## src/rtl/sram_addr_ctrl_pkg.sv

```systemverilog
// Shared types and widths for the SRAM row-address controller and its phase timer.
package sram_addr_ctrl_pkg;

  localparam int ADDR_W  = 9;
  localparam int FIELD_W = 3;
  localparam int CNT_W   = 4;

  typedef enum logic [1:0] {
    ST_IDLE   = 2'd0,
    ST_SETUP  = 2'd1,
    ST_ACCESS = 2'd2,
    ST_PRECH  = 2'd3
  } state_e;

endpackage

```

## src/rtl/sram_phase_timer.sv

```systemverilog
// Loadable down-counter timing the ACCESS and PRECH phases; o_zero marks the last phase cycle.
module sram_phase_timer
  import sram_addr_ctrl_pkg::*;
(
  input  logic             i_clk,
  input  logic             i_rst_n,
  input  logic             i_load,
  input  logic [CNT_W-1:0] i_load_val,
  input  logic             i_dec,
  output logic             o_zero
);

  logic [CNT_W-1:0] r_count;

  always_ff @(posedge i_clk or negedge i_rst_n) begin
    if (!i_rst_n) begin
      r_count <= '0;
    end else if (i_load) begin
      r_count <= i_load_val;
    end else if (i_dec && (r_count != '0)) begin
      r_count <= r_count - 1'b1;
    end
  end

  assign o_zero = (r_count == '0);

endmodule

```

## src/rtl/sram_addr_ctrl.sv

```systemverilog
// SRAM row-address controller: latches a row address for the external predecoders and
// sequences SETUP -> ACCESS (wordline) -> PRECH (bitline precharge) per request.
module sram_addr_ctrl
  import sram_addr_ctrl_pkg::*;
#(
  parameter int ACCESS_CYC = 2,
  parameter int PRECH_CYC  = 1
) (
  input  logic               i_clk,
  input  logic               i_rst_n,
  input  logic               i_req_valid,
  output logic               o_req_ready,
  input  logic [ADDR_W-1:0]  i_req_addr,
  input  logic               i_req_we,
  output logic [FIELD_W-1:0] o_pre_a,
  output logic [FIELD_W-1:0] o_pre_b,
  output logic [FIELD_W-1:0] o_pre_c,
  output logic               o_wl_en,
  output logic               o_precharge,
  output logic               o_we_out,
  output logic               o_busy,
  output logic               o_done
);

  localparam logic [CNT_W-1:0] ACC_LOAD = CNT_W'(ACCESS_CYC - 1);
  localparam logic [CNT_W-1:0] PRC_LOAD = CNT_W'(PRECH_CYC - 1);

  state_e            r_state;
  state_e            w_state_next;
  logic [ADDR_W-1:0] r_addr;
  logic              r_we;
  logic              w_handshake;
  logic              w_tmr_load;
  logic              w_tmr_dec;
  logic              w_tmr_zero;
  logic [CNT_W-1:0]  w_tmr_val;

  assign w_handshake = i_req_valid && (r_state == ST_IDLE);

  always_ff @(posedge i_clk or negedge i_rst_n) begin
    if (!i_rst_n) begin
      r_state <= ST_IDLE;
    end else begin
      r_state <= w_state_next;
    end
  end

  always_comb begin
    w_state_next = r_state;
    w_tmr_load   = 1'b0;
    w_tmr_val    = '0;
    w_tmr_dec    = 1'b0;
    case (r_state)
      ST_IDLE: begin
        if (w_handshake) begin
          w_state_next = ST_SETUP;
        end
      end
      ST_SETUP: begin
        w_state_next = ST_ACCESS;
        w_tmr_load   = 1'b1;
        w_tmr_val    = ACC_LOAD;
      end
      ST_ACCESS: begin
        if (w_tmr_zero) begin
          w_state_next = ST_PRECH;
          w_tmr_load   = 1'b1;
          w_tmr_val    = PRC_LOAD;
        end else begin
          w_tmr_dec = 1'b1;
        end
      end
      ST_PRECH: begin
        if (w_tmr_zero) begin
          w_state_next = ST_IDLE;
        end else begin
          w_tmr_dec = 1'b1;
        end
      end
      default: begin
        w_state_next = ST_IDLE;
      end
    endcase
  end

  // Strobes decode straight from the async-reset state register, so reset kills wl_en at once.
  always_comb begin
    o_req_ready = 1'b0;
    o_wl_en     = 1'b0;
    o_precharge = 1'b0;
    o_busy      = 1'b1;
    o_done      = 1'b0;
    case (r_state)
      ST_IDLE: begin
        o_req_ready = 1'b1;
        o_precharge = 1'b1;
        o_busy      = 1'b0;
      end
      ST_SETUP: begin
      end
      ST_ACCESS: begin
        o_wl_en = 1'b1;
      end
      ST_PRECH: begin
        o_precharge = 1'b1;
        o_done      = w_tmr_zero;
      end
      default: begin
      end
    endcase
  end

  always_ff @(posedge i_clk or negedge i_rst_n) begin
    if (!i_rst_n) begin
      r_addr <= '0;
      r_we   <= 1'b0;
    end else if (w_handshake) begin
      r_addr <= i_req_addr;
      r_we   <= i_req_we;
    end
  end

  assign o_pre_a  = r_addr[FIELD_W-1:0];
  assign o_pre_b  = r_addr[2*FIELD_W-1:FIELD_W];
  assign o_pre_c  = r_addr[3*FIELD_W-1:2*FIELD_W];
  assign o_we_out = r_we;

  sram_phase_timer u_timer (
    .i_clk      (i_clk),
    .i_rst_n    (i_rst_n),
    .i_load     (w_tmr_load),
    .i_load_val (w_tmr_val),
    .i_dec      (w_tmr_dec),
    .o_zero     (w_tmr_zero)
  );

endmodule

```

## config.mk

```make
export PLATFORM = ihp-sg13g2
export DESIGN_NAME = sram_addr_ctrl
export DESIGN_NICKNAME = d
export VERILOG_FILES = /design/src/rtl/sram_addr_ctrl_pkg.sv /design/src/rtl/sram_phase_timer.sv /design/src/rtl/sram_addr_ctrl.sv
export SDC_FILE = /design/constraint.sdc
export NUM_CORES = 1
export LEC_CHECK = 0
export BUFFER_PORTS_ARGS = -buffer_cell sg13g2_buf_2
export CORE_AREA = 20 20 83 86
export CTS_BUF_LIST = sg13g2_buf_4 sg13g2_buf_8
export CTS_CLUSTER_DIAMETER = 40
export DETAILED_ROUTE_END_ITERATION = 12
export DIE_AREA = 0 0 103 106
export GPL_TIMING_DRIVEN = 0
export PLACE_DENSITY = 0.63
export RECOVER_POWER = 25
export SLEW_MARGIN = 40
export SYNTH_ARGS = -nofsm -noshare
export SYNTH_HDL_FRONTEND = slang
export SYNTH_HIERARCHICAL = 1
export SYNTH_SLANG_ARGS = --single-unit
export TNS_END_PERCENT = 30
```

## constraint.sdc

```tcl
create_clock -name i_clk -period 0.9 [get_ports i_clk]
set_input_delay 0.09 -clock i_clk [delete_from_list [all_inputs] [get_ports i_clk]]
set_output_delay 0.09 -clock i_clk [all_outputs]
set_load 0.05 [all_outputs]
```

[Word-level counts from Yosys, hierarchy flattened]
Index checks and enable logic that the tools add are counted.
Storage, ports and cells
  bits in latches: 0
  bits in registers: 16
  output and inout port bits: 15
  bits of input ports: 13
  memory bits (writable): 0
  bits in read-only memories: 0
  word-level logic and storage cells: 36
  memories kept: 0
Operators by class
  equality and inequality tests: 6
  magnitude comparators: 0
  divide/modulo/power cells: 0
  multiply operators: 0
  multiplexer cells: 16
  shift operators: 0
  add/sub/neg operators: 1
  reduce and logical (&&, ||, !) cells: 9
  bitwise operators: 0
Operators with widths (number)
  $mux 1: 9
  $mux 4: 2
  $pmux 2 s4: 1
  $mux 2: 3
  $ne 2x2->1 const B: 3
  $eq 2x2->1 const B: 2
  $logic_not 4->1: 1
  $reduce_bool 4->1: 1
  $reduce_or 2->1: 2
  $sub 4x1->4 const B: 1
  $reduce_and 3->1: 1
  $eq 2x1->1 const B: 1
  $logic_and 1x1->1: 2
  $logic_not 2->1: 1
  $pmux 1 s2: 1
  $reduce_bool 2->1: 1

[Logic depth before layout (Yosys ltp)]
Gate-level depths: netlist of run 1.
  word-level depth: 6
  mapped depth: 6
  mapped depth without buffers: 6

[Cells and area by module]
Netlist of run 1, hierarchy kept.
By module, submodules not included
  sram_addr_ctrl: instances 1, cells each 39, sequential area each 587.9 sq um, area an instance 936.2 sq um
  sram_phase_timer: instances 1, cells each 24, sequential area each 196.0 sq um, area an instance 402.8 sq um

[Worst setup path before layout of run 1]
OpenSTA, ideal clock, no wires.
  path type: register to output
  from: register r_state[1]
  to: output o_precharge
  setup slack: -132 ps
  stages on the path, launching flop included: 4
  required time: 810 ps
  arrival: 942 ps
  cells stage by stage: dfrbpq_1 -> inv_1 -> nor2_1 -> nor2_1
Between the ends
  cells in the longest elaborated chain, start to end: 3
  elaborated cells between the ends (all ways): 4
  those cells by class: eq/ne (1); mux (1); reduce/logical (2)
RTL lines
  start: declaration: line sram_addr_ctrl.sv:28  | state_e r_state;
  start signal: assignment: line sram_addr_ctrl.sv:44  | r_state <= w_state_next;
  $eq 2x2->1 or $logic_not 2->1 (tied branches): line sram_addr_ctrl.sv:93  | case (r_state)
  $reduce_or 2->1 (no line) (*)
  $mux 1 (*): line sram_addr_ctrl.sv:93
  end: declaration: line sram_addr_ctrl.sv:19  | output logic o_precharge,
Every way passes the cells marked *; elsewhere a longest branch is shown, timed or not.

[Worst setup path after layout of run 1]
  from: register u_timer.r_count[0]
  to: output o_done
Between the ends
  cells in the longest elaborated chain, start to end: 2
RTL lines
  start: declaration: line sram_phase_timer.sv:13  | logic [CNT_W-1:0] r_count;
  start signal: assignment: line sram_phase_timer.sv:19  | r_count <= i_load_val;
  start signal: assignment: line sram_phase_timer.sv:21  | r_count <= r_count - 1'b1;
  $logic_not 4->1: line sram_phase_timer.sv:25  | assign o_zero = (r_count == '0);
  named net w_tmr_zero: line sram_addr_ctrl.sv:35  | logic w_tmr_zero;
  $mux 1: line sram_addr_ctrl.sv:93
  end: declaration: line sram_addr_ctrl.sv:22  | output logic o_done
The timed path passes the listed nets, and every way through them passes these cells.

==> flow_results.org, run 1 <==
** Timing
- In the finished design, the share of the clock period the worst path needs comes to 107.3%.
- RSZ-0062 raised after global routing :: yes
- Number of setup violations in the final report :: 5
- The number of max-slew violations in the final report is 0.
- Post-layout worst setup margin :: -0.06550 ns
- The number of hold violations in the final report was 0.
- For the pin with the worst max-slew slack, the measured transition is 0.2099 ns.
- Number of max-fanout violations in the final report :: 0
- Layout Skew :: around 0.0046 ns
- Relative slew margins :: 91.63%
- On the final layout, the worst hold slack is ~0.095 ns.
- For this run, the top clock speed supported by timing is 1036 MHz.
- Final Critical Period :: 0.9655 ns

** Yosys
- Syn. warnings :: 4
- The synthesized netlist contains 22 unique library cells.
- The average instance in the mapped netlist occupies 21.25 um^2.
- Sequential element share of the synthesized area :: between 50% and 60%
- In this run, synthesis produced a sequential element count of 16.
- Post-Synthesis Cells :: 63
- Cell area after synthesis :: around 0.0013 mm^2

** Setup path
- Register-to-register setup slack :: -0.06 ns
- STA classifies the critical path endpoint as an output pin.
- STA puts the critical path data required time at 0.81 ns.
- Startpoint kind of the worst setup timing path :: flop
- Largest fanout of any net on the critical path :: 3
- For the worst setup path, the data arrival time is 0.88 ns.
- Critical path startpoint :: u_timer/r_count[0]
- Reg-to-reg startpoint :: u_timer/r_count[1]
- The critical path is of the flop to output pin type.

** Clock tree
- Total number of H-tree levels :: 2
- Inserted Clock Buffers :: 5
- Longest Clk Path Bufs :: 2
- CTS Sinks :: 16
- Clock latency on the worst-skew pair, taken at its later pin, is ~0.18 ns.
- Post-CTS Hold Fix Bufs :: 0
- Clock-pin slew on the worst setup and hold paths :: about 0.04 ns
- Clock tree from TritonCTS :: done
- CTS root buf :: sg13g2_buf_4

** Finish
- Across the whole layout, storage elements account for 792.9 um^2.
- Area of combinational cells with multiple inputs :: ~520 um^2
- At the end of the flow, the number of nets in the layout was about 120.
- The post-route netlist has ~44% of its cells at a drive strength greater than 1.
- Count of placed standard cells in the final layout, fillers left out :: 110
- Area overhead of the layout relative to synthesis :: 34.69%
- Total of fill cells in the finished design :: about 210
- Diodes inserted :: 0

** Power and ir drop
- Pwr dens :: 1920 mW/mm^2
- Combinational logic burns a little over two fifths of the power.
- Internal power of the cells :: about 2.3 mW
- Sequential cells burn around 46% of the power.
- The worst-case IR drop observed on VDD is between 15 and 20 mV.
- Clock network fraction of design power :: around a tenth
- Power spent charging and discharging nets :: between 1 and 1.5 mW
- Proportion of total power due to net switching :: around a third
- The analysis attributes to cell leakage a power of between 100 and 150 nW.

** Route
- The detailed router put a total of roughly 1.4 mm of wire on Metal2.
- Via Count :: 589
- Dividing the detail-routed via count by the number of cells gives about 5.4.
- Initial DRC count :: 14
- DRC :: 0
- First-pass DRT Iterations :: 4
- Post-detailed-route wirelength per cell :: approximately 24 um
- Final ANT Viol Nets :: 0
- Detailed routing placed a total of about 10 um of wire on Metal4.
- The routed design has 2.602 mm of wire.
- Wire segments on Metal3 add up to 1.189 mm in the final route.

** Place
- The count of buffers added on input and output ports is 27.
- HPWL after DPL :: 1.986 mm
- Before CTS, the worst setup slack after placement is -0.1437 ns.
- Gp weighted congestion :: 0.5058
- Including well taps, the total number of placed cells is between 90 and 100.

** Worst hold path
- The min-delay analysis places its worst path in the category input port to flop.
- Origin of the worst min-delay path :: i_req_addr[8]

** Global routing
- The number of antenna violations at the first check in global routing was 0.
- Number of global-route vias before repair :: around 580
- Global-route congestion overflow total :: 0
- Entering global routing, the biggest net connects 9 pins.
- Overall global routing resource usage :: approximately 3.5%
- Global-route wire length before repair :: ~3.8 mm

** Die
- Vertical extent of the die :: roughly 110 um
- Total core area :: approximately 0.0038 mm^2
- Row generation in the floorplan step produced 16 rows.
- Initial core utilization :: a little over a third
- Pin placement for this block handled 28 I/O pins.
- The die covers 0.01092 mm^2.
- Die boundary width :: approximately 100 um
- The design received a total of 0 well taps at floorplan.

** Flow run
- Max-cap violations in this run came to 0.

** Outcome
- Failing checks :: setup timing
- Run status :: finished, violations left
## placed cells by master (no fill, tap or decap)
cell type,n
sg13g2_buf_2,25
sg13g2_mux2_1,11
sg13g2_buf_1,11
sg13g2_dfrbpq_1,11
sg13g2_buf_4,6
sg13g2_inv_1,5
sg13g2_dfrbpq_2,5
sg13g2_o21ai_1,4
sg13g2_nor2_2,3
sg13g2_nor2_1,3
sg13g2_nand2_1,3
sg13g2_tielo,3
sg13g2_nor2b_1,2
sg13g2_buf_8,2
sg13g2_a21oi_1,2
sg13g2_nand2b_1,2
sg13g2_and2_1,1
sg13g2_and2_2,1
sg13g2_nor2b_2,1
sg13g2_mux2_2,1
sg13g2_nand2_2,1
sg13g2_nor4_2,1
sg13g2_nand2b_2,1
sg13g2_nor3_1,1
sg13g2_nand4_1,1
sg13g2_nand3_1,1
sg13g2_or3_2,1
sg13g2_a22oi_1,1
## path summary, 6_finish.rpt
path	to	depth (start not counted)
worst max register to register	u_timer/r_count[1]	6
worst max-delay path	o_done	4
worst min register to register	r_addr[8]	1
worst min-delay path	r_addr[8]	2
max in group asynchronous	r_state[1]	2
min in group asynchronous	r_addr[6]	2
## synth_stat cells (all sizes together)
cell type	n	area (um^2)
a21oi	2	18.14
nand3	1	9.072
nor3	1	9.072
and2	2	18.14
o21ai	4	36.29
nand4	1	10.89
dfrbpq	16	783.8
mux2	12	219.5
buf	1	23.59
or3	1	14.52
nand2b	3	32.66
nor4	1	21.77
nand2	4	32.66
nor2	6	47.17
tielo	1	7.258
a22oi	1	10.85
nor2b	3	27.22
inv	3	16.33
## power groups by stage
stage	Sequential (mW)	Clock, mW	Combinational, mW
final	1.59	0.366	1.50
after floorplan	1.93	0	0.665
after global routing	1.63	0.411	1.58
after global placement	1.60	0	1.35
after detailed placement	1.61	0	1.37
after CTS	1.60	0.378	1.47
## final cells by class
cell class | instances | share of cell area [%]
clock inverter | 2 | 0.6036
clock buffer | 5 | 4.024
multi-input combinational | 42 | 28.87
buffer | 1 | 1.308
tie | 3 | 1.207
sequential | 16 | 43.96
inverter | 3 | 0.9054
timing repair buffer | 38 | 19.11
## logic make-up after synthesis
kind of cell,count (synthesis),share of synthesized area [%]
AND/OR/NAND/NOR,23,16.67
multiplexers,12,16.40
buffers and inverters,4,2.981
flip-flops,16,58.54
other,1,0.5420
AO/OA/AOI/OAI,7,4.875
## sequential cells by signal, indices dropped and copies added, names as in the netlist
name / cells
r_state: 2
r_addr: 9
u_timer/r_count: 4
o_we_out: 1
## repair_timing
action,in CTS,in global routing
setup endpoints to repair,13,6
pin swaps,3,3
gates resized for setup,9,1
cloned,0,0
setup buffers,5,3
## worst max-delay path: stages, from the launching register on
cell and delay, ns:
sg13g2_dfrbpq_2 0.19, sg13g2_nor4_2 0.16, sg13g2_and2_1 0.14, sg13g2_and2_2 0.12, sg13g2_buf_8 0.09
## routing by layer
metal / global-route usage [%] / share of wire, %
Metal2: 8.920 / 54
Metal3: 5.497 / 46
Metal4: 0 / 0.38
Metal5: 0 / 0
## through the flow
step	utilization, %	instance area [um^2]	setup TNS [ns]	power, mW
after floorplan	-	1361	-0.1762	2.600
after global placement	42.55	1606	-0.3938	2.952
after detailed placement	43.13	1628	-1.438	2.980
after CTS	47.21	1782	-0.2754	3.443
after global routing	47.79	1804	-0.4850	3.626
final	47.79	1804	-0.2422	3.463
Power figures use the tool's default switching activity.
==> run 2, diff against run 1 <==
RECOVER_POWER = 50   (was 25)
==> run 2 against run 1 <==
The flow still finishes with violations (setup timing). Final area down 0.30%. First-iteration DRC count up 14%. Sequential power about the same. Routed wire length down 0.42%. Worst setup slack about the same. Critical path depth unchanged. Utilization down 0.14 points. Die area unchanged. Register-to-register slack about the same. Clock power about the same. Sequential share of layout area up 0.13 points. Combinational power about the same. Critical endpoint unchanged. Largest cell class unchanged. Largest power group unchanged. Highest routed layer unchanged.
==> flow_results.org, run 2 (synthesis results as in run 1) <==
** Outcome
- Run status :: finished, violations left (unchanged)
- Failing checks :: setup timing (unchanged)

** Setup path
- The number of buffers and inverters on the critical path was 1 (unchanged).
- The critical register-to-register path endpoint is u_timer/r_count[1] (unchanged).
- CP peak stage delay :: 0.19 ns (about the same)
- Cells traversed along the worst timing path :: nor4_2, and2_1, and2_2, buf_8 (unchanged)
- The number of cells on the worst reg-to-reg path was 6 (unchanged).
- The origin of the critical flop-to-flop path is u_timer/r_count[1] (unchanged).
- Cell with the largest stage delay on the worst path :: sg13g2_dfrbpq_2 (unchanged)
- The cell class contributing the biggest share of worst-path delay is simple AND/OR/NAND/NOR gates (unchanged).
- Largest fanout of any net on the critical path :: 3 (unchanged)
- The flop-to-flop setup slack came to -0.06 ns (about the same).
- Startpoint kind of the worst setup timing path :: flop (unchanged)
- Crit Path Category :: flop to output pin (unchanged)
- Setup crit end kind :: output pin (unchanged)
- The critical path data arrival time is 0.88 ns (about the same).
- The critical path required time came to 0.81 ns (about the same).

** Route
- The number of nets with antenna violations after routing is 0 (unchanged).
- Post-detailed-route wirelength per cell :: 23.55 um (was 23.65 um)
- The via total after detailed routing was 591 (was 589).
- Initial DRC count :: 16 (was 14)
- Total Routed Length :: 2.591 mm (was 2.602 mm)
- DRC :: 0 (unchanged)
- The average via count per standard cell came to 5.373 (was 5.355).
- The count of TritonRoute iterations in the first routing pass came to 4 (unchanged).

** Die
- The core footprint came to 0.003774 mm^2 (unchanged).
- The die width was 103 um (unchanged).
- The initial core utilization came to 35.48% (unchanged).
- Number of rows created at floorplan :: 16 (unchanged)
- Vertical extent of the die :: 106 um (unchanged)
- Count of pins on the block boundary :: 28 (unchanged)
- The area enclosed by the die boundary is 0.01092 mm^2 (unchanged).
- The tapcell count is 0 (unchanged).

** Clock tree
- Clock latency on the worst-skew pair :: 0.18 ns (about the same)
- The clock buffer count from CTS is 5 (unchanged).
- Longest Clk Path Bufs :: 2 (unchanged)
- The TritonCTS sink count came to 16 (unchanged).
- The clock input transition at the sequential cells of the worst setup and hold paths came to 0.04 ns (about the same).
- Clock tree from TritonCTS :: done (unchanged)
- The root buffer selected by CTS was sg13g2_buf_4 (unchanged).
- The H-tree depth reported by CTS is 2 (unchanged).

** Finish
- Area overhead of the layout relative to synthesis :: 34.28% (was 34.69%)
- Largest register by flop count :: r_addr (unchanged)
- The most common cell after layout, fill and taps aside is sg13g2_buf_2 (unchanged).
- Proportion of layout cells with a drive suffix above 1 :: 40.91% (was 43.64%)
- Registers with the most flip-flops :: r_addr x9, u_timer/r_count x4, r_state x2 (unchanged)
- The number of antenna diodes is 0 (unchanged).
- Commonest cells after routing, fill and taps aside :: 22 x sg13g2_buf_2, 14 x sg13g2_buf_1, 11 x sg13g2_mux2_1, 11 x sg13g2_dfrbpq_1, 6 x sg13g2_buf_4 (was 25 x sg13g2_buf_2, 11 x sg13g2_mux2_1, 11 x sg13g2_buf_1, 11 x sg13g2_dfrbpq_1, 6 x sg13g2_buf_4)
- Count of placed standard cells in the final layout, fillers left out :: 110 (unchanged)
- The final-stage net count was 123 (unchanged).
- The number of flip-flops in the largest register was 9 (unchanged).
- Cell area after layout :: 0.001798 mm^2 (was 0.001804 mm^2)

** Global routing
- The global-route wire length before repair was 3.816 mm (unchanged).
- Pin count of the biggest net entering global routing :: 9 (unchanged)
- The number of global-route vias before repair came to 576 (unchanged).
- Overall global routing resource usage :: 3.478% (unchanged)
- The total congestion overflow is 0 (unchanged).
- The number of antenna violations at the first check in global routing was 0 (unchanged).

** Place
- The placed cell count is 95 (unchanged).
- The final HPWL from detailed placement is 1.986 mm (unchanged).
- The number of port buffers came to 27 (unchanged).
- Post-DP Area :: 0.001628 mm^2 (unchanged)
- Gp weighted congestion :: 0.5058 (unchanged)
- Setup Slack @ Placement :: -0.1437 ns (unchanged)

** Timing
- RSZ-0062 raised after global routing: yes (unchanged).
- Post-layout worst setup margin :: -0.06552 ns (was -0.06550 ns)
- Number of max-fanout violations in the final report :: 0 (unchanged)
- The number of hold violations in the final report came to 0 (unchanged).
- The post-route minimum period was 0.9655 ns (about the same).
- Crit share post-route :: 107.3% (about the same)
- The number of max-slew violations in the final report came to 0 (unchanged).
- Sum of negative setup slack :: -0.2422 ns (about the same)
- Slew of the pin with the lowest slew margin :: 0.2230 ns (was 0.2099 ns)
- The remaining max-slew budget at the tightest pin came to 91.11% (was 91.63%).
- The highest attainable clock frequency came to 1036 MHz (about the same).
- The total of endpoints with negative setup slack in the final report came to 5 (unchanged).
- Layout Skew :: 0.004633 ns (about the same)

** Worst hold path
- The endpoint of the worst hold path is r_addr[8] (unchanged).
- Tightest Hold Check Type :: input port to flop (unchanged)
- Worst hold path stage count :: 2 (unchanged)
- The worst hold path startpoint is i_req_addr[8] (unchanged).

** Flow run
- Count of maximum capacitance violations :: 0 (unchanged)

** Power and ir drop
- The total power divided by cell area came to 1915 mW/mm^2 (was 1920 mW/mm^2).
- The static power due to leakage is 137.3 nW (was 137.6 nW).
- The largest vdd supply drop was 18.64 mV (about the same).
- Total chip power :: 3.444 mW (was 3.463 mW)
-- run 2: cell count changes in the layout (fill, tap and decap cells not counted) --
cell	delta
sg13g2_buf_1	+3
sg13g2_buf_2	-3
-- run 2: stage by stage --
stage	utilization, %	hold WS, ns
after floorplan	-	0.1870
after detailed placement	43.13	0.2840
after global placement	42.55	0.2827
after CTS	47.21	0.08997
after global routing	47.64	0.08518
final	47.64	0.09509
-- run 2: worst register-to-register path, stage by stage (launching register included) --
cell             delay, ns
sg13g2_dfrbpq_2       0.22
sg13g2_nor4_2         0.05
sg13g2_buf_1          0.10
sg13g2_nor2b_2        0.09
sg13g2_nand2b_2       0.10
sg13g2_or3_2          0.18
sg13g2_a22oi_1        0.09
-- run 2: area by class of cell --
type | count | area [um^2]
clock inverters | 2 | 10.89
multi-input cells | 42 | 520.7
inverters | 3 | 16.33
repair buffers | 38 | 339.3
plain buffers | 1 | 23.59
fillers | 214 | 1976
flip-flops and latches | 16 | 792.9
clock buffers | 5 | 72.58
tie cells | 3 | 21.77
-- run 2: worst max path at each step --
stage,start,end,slack (ns),cells past startpoint
finish,u_timer/r_count[0],o_done,-0.07,4
floorplan,u_timer/r_count[0],u_timer/r_count[0],-0.03,4
global route,u_timer/r_count[2],o_done,-0.11,4
global placement,u_timer/r_count[0],u_timer/r_count[2],-0.12,6
CTS,u_timer/r_count[2],o_done,-0.09,4
detailed placement,u_timer/r_count[0],u_timer/r_count[2],-0.14,6
-- run 2: report_power, final --
| group | switching (mW) | internal [mW] | total [mW] |
|---|---|---|---|
| Sequential | 0.143 | 1.45 | 1.59 |
| Combinational | 0.897 | 0.587 | 1.48 |
| Clock | 0.156 | 0.210 | 0.366 |
| Total | 1.20 | 2.25 | 3.44 |
-- run 2: what timing repair did --
item,4_1_cts,5_1_grt
setup buffers,5,3
endpoints found under the setup margin,13,6
resized for setup,9,1
cloned,0,0
hold buffers,0,0
pin swaps,3,3
-- run 2: routing by layer --
metal	up-vias	routed length [um]	GRT usage (%)
Metal2	270	1387	8.920
Metal4	0	10	0
Metal3	2	1193	5.497
Metal5	-	0	0
Metal1	319	-	-
==> run 3, diff against run 2 <==
PLACE_DENSITY = 0.6   (was 0.63)
clock period = 1.15 ns   (was 0.9 ns; I/O delays follow)
==> run 3 against run 2 <==
The run now ends clean. First-iteration DRC count shrank 19%. Worst setup slack gained 0.12 ns. Sequential cell count is the same. Largest cell class unchanged. Critical path type unchanged. Critical endpoint unchanged. Critical path depth is the same. Sequential share of layout area grew 2.4 points. Die area is the same.
==> flow_results.org, run 3 (synthesis results as in run 1) <==
** Outcome
- Run status :: finished, final reports clean (was finished, violations left)

** Clock tree
- CTS Sinks :: 16 (unchanged)
- Buffers inserted during post-CTS setup optimization :: 1 (was 5)
- Post-CTS Hold Fix Bufs :: 0 (unchanged)
- Clock-pin slew on the worst setup and hold paths :: 0.03 ns (was 0.04 ns)
- Longest Clk Path Bufs :: 2 (unchanged)
- The insertion delay to the later sink of the worst-skew pair is 0.18 ns (about the same).
- CTS root buf :: sg13g2_buf_4 (unchanged)
- Total number of H-tree levels :: 2 (unchanged)
- The clock buffer count from CTS came to 5 (unchanged).
- Clock tree from TritonCTS :: done (unchanged)
- The post-CTS resize count was 0 (was 9).

** Setup path
- The most numerous cell type found on the critical path is sg13g2_and2_1.
- Crit Path Category :: flop to output pin (unchanged)
- Largest fanout of any net on the critical path :: 4 (was 3)
- Cells traversed along the worst timing path: nor4_2, and2_1, and2_1, buf_2 (was nor4_2, and2_1, and2_2, buf_8).
- Setup crit end kind :: output pin (unchanged)
- CP peak stage delay :: 0.21 ns (was 0.19 ns)
- Startpoint kind of the worst setup timing path :: flop (unchanged)
- Worst EP arrival :: 0.98 ns (was 0.88 ns)
- Worst EP required :: 1.03 ns (was 0.81 ns)
- The slowest cell on the critical path is sg13g2_dfrbpq_1 (was sg13g2_dfrbpq_2).

** Timing
- RSZ-0062 raised after global routing: no (was yes).
- Relative slew margins :: 90.95% (was 91.11%)
- Number of max-fanout violations in the final report :: 0 (unchanged)
- Number of hold-slack violations in the final timing report :: 0 (unchanged)
- The worst-margin pin slew came to 0.2270 ns (was 0.2230 ns).
- Sum of negative setup slack :: 0 ns (was -0.2422 ns)
- The worst-case hold slack came to 0.1304 ns (was 0.09509 ns).
- Post-layout worst setup margin :: 0.05025 ns (was -0.06552 ns)
- Achievable clock frequency :: around 910 MHz
- The final worst clock skew is 0.002443 ns (was 0.004633 ns).
- The clock period could shrink to roughly 1.1 ns.
- The number of max-slew violations in the final report came to 0 (unchanged).
- Crit share post-route :: between 90% and 100%
- Number of setup violations in the final report :: 0 (was 5)

** Die
- Vertical extent of the die :: 106 um (unchanged)
- Die boundary width :: 103 um (unchanged)
- Number of rows created at floorplan :: 16 (unchanged)
- The core footprint was 0.003774 mm^2 (unchanged).
- The area enclosed by the die boundary came to 0.01092 mm^2 (unchanged).
- The initial core utilization came to 35.48% (unchanged).
- Well tap count :: 0 (unchanged)
- The number of I/O pins was 28 (unchanged).

** Finish
- Cell area after layout :: 0.001687 mm^2 (was 0.001798 mm^2)
- Area overhead of the layout relative to synthesis :: 26.02% (was 34.28%)
- Leading cell type in the layout, fill and taps excluded :: sg13g2_buf_2 (unchanged)
- The number of flip-flops in the largest register is 9 (unchanged).
- Commonest cells after routing, fill and taps aside :: 20 x sg13g2_buf_2, 16 x sg13g2_dfrbpq_1, 11 x sg13g2_mux2_1, 11 x sg13g2_buf_1 (was 22 x sg13g2_buf_2, 14 x sg13g2_buf_1, 11 x sg13g2_mux2_1, 11 x sg13g2_dfrbpq_1, 6 x sg13g2_buf_4)
- Registers with the most flip-flops :: r_addr x9, u_timer/r_count x4, r_state x2 (unchanged)
- The most flop-heavy register was r_addr (unchanged).
- The number of antenna diodes was 0 (unchanged).
- Proportion of layout cells with a drive suffix above 1 :: 31.68% (was 40.91%)
- Number of nets in the finished design :: 116 (was 123)
- Count of placed standard cells in the final layout, fillers left out :: 101 (was 110)

** Global routing
- The total congestion overflow is 0 (unchanged).
- The pin count of the biggest net entering global routing was 9 (unchanged).
- The number of global-route vias before repair is 616 (was 576).
- Number of antenna violations at the first check in global routing :: 0 (unchanged)
- Global-route wire length before repair :: 3.888 mm (was 3.816 mm)
- Overall global routing resource usage :: 3.362% (was 3.478%)

** Place
- The number of port buffers was 27 (unchanged).
- Gp weighted congestion :: 0.5140 (was 0.5058)
- The worst slack at placement came to 0.09420 ns (was -0.1437 ns).
- The final HPWL from detailed placement is 1.936 mm (was 1.986 mm).
- The cell area reported after detailed placement came to 0.001620 mm^2 (was 0.001628 mm^2).
- The placed cell count was 95 (unchanged).

** Worst hold path
- Tightest Hold Check Type :: input port to flop (unchanged)

** Power and ir drop
- Proportion of total power due to net switching :: 34.80% (was 34.76%)
- Pleak :: 139.9 nW (was 137.3 nW)
- The net switching power of the design was 0.8908 mW (was 1.197 mW).
- Power share of the sequential group :: 48.5% (was 46.3%)
- Comb pwr share :: 40.8% (was 43.1%)
- The largest vdd supply drop is 13.47 mV (was 18.64 mV).
- The power share of the clock group was 10.8% (was 10.6%).
- The total power divided by cell area was 1517 mW/mm^2 (was 1915 mW/mm^2).
- The internal power consumption came to 1.669 mW (was 2.246 mW).

** Route
- Total Routed Length :: 2.395 mm (was 2.591 mm)
- The number of nets with antenna violations after routing was 0 (unchanged).
- Via Count :: 562 (was 591)
- The average via count per standard cell is 5.564 (was 5.373).
- Post-detailed-route wirelength per cell :: 23.71 um (was 23.55 um)
- DRC :: 0 (unchanged)
- The DRC violation total after the first TritonRoute iteration is 13 (was 16).
- The count of TritonRoute iterations in the first routing pass came to 4 (unchanged).

** Flow run
- Count of maximum capacitance violations :: 0 (unchanged)
[run 3: cell types whose count changed in the layout (fill, tap and decap cells not counted), moves of 2 or more]
cell | previous run | this run
sg13g2_nor2_2 | 3 | 1
sg13g2_inv_1 | 5 | 3
sg13g2_dfrbpq_1 | 11 | 16
sg13g2_buf_1 | 14 | 11
sg13g2_buf_2 | 22 | 20
sg13g2_dfrbpq_2 | 5 | 0
sg13g2_nor2_1 | 3 | 5
[run 3: worst paths after layout]
path                                     from                 end  slack [ns]  cells after the start
setup / recovery           u_timer/r_count[0]              o_done        0.05                      4
hold / removal                  i_req_addr[4]           r_addr[4]        0.13                      2
setup reg to reg           u_timer/r_count[1]  u_timer/r_count[1]        0.07                      6
hold reg to reg                     r_addr[4]           r_addr[4]        0.32                      1
max in group asynchronous             i_rst_n           r_addr[1]        0.77                      2
min in group asynchronous             i_rst_n            o_we_out        0.36                      2
[run 3: stage by stage]
| step | utilization [%] | total power [mW] |
|---|---|---|
| 2_1_floorplan | - | 2.024 |
| 3_3_place_gp | 42.36 | 2.300 |
| 3_5_place_dp | 42.93 | 2.319 |
| 4_1_cts | 45.05 | 2.606 |
| 5_1_grt | 44.71 | 2.693 |
| 6_report | 44.71 | 2.560 |
[run 3: final cells by class]
class | count | area [um^2]
fill | 229 | 2087
inverter | 3 | 16.33
clock buffer | 5 | 72.58
sequential | 16 | 783.8
tie | 3 | 21.77
buffer | 1 | 23.59
multi-input combinational | 42 | 508.0
timing repair buffer | 31 | 261.3
[run 3: power groups by stage]
stage | sequential, mW | combinational, mW | clock (mW)
after floorplan | 1.51 | 0.517 | 0
after global placement | 1.25 | 1.06 | 0
after detailed placement | 1.25 | 1.07 | 0
after CTS | 1.25 | 1.08 | 0.282
after global routing | 1.27 | 1.12 | 0.305
final | 1.24 | 1.04 | 0.275
[run 3: layer usage]
metal   routed length [um]  global-route usage [%]  vias to the layer above
Metal5                   0                       0                        -
Metal4                  15                       0                        0
Metal3                1168                   5.464                        4
Metal2                1210                   8.414                      256
Metal1                   -                       -                      302
[run 3: critical path, delay by kind of cell (launching register included)]
kind	cells	cell delay [ns]
buf+inv	1	0.15
simple gates	3	0.45
flops	1	0.21
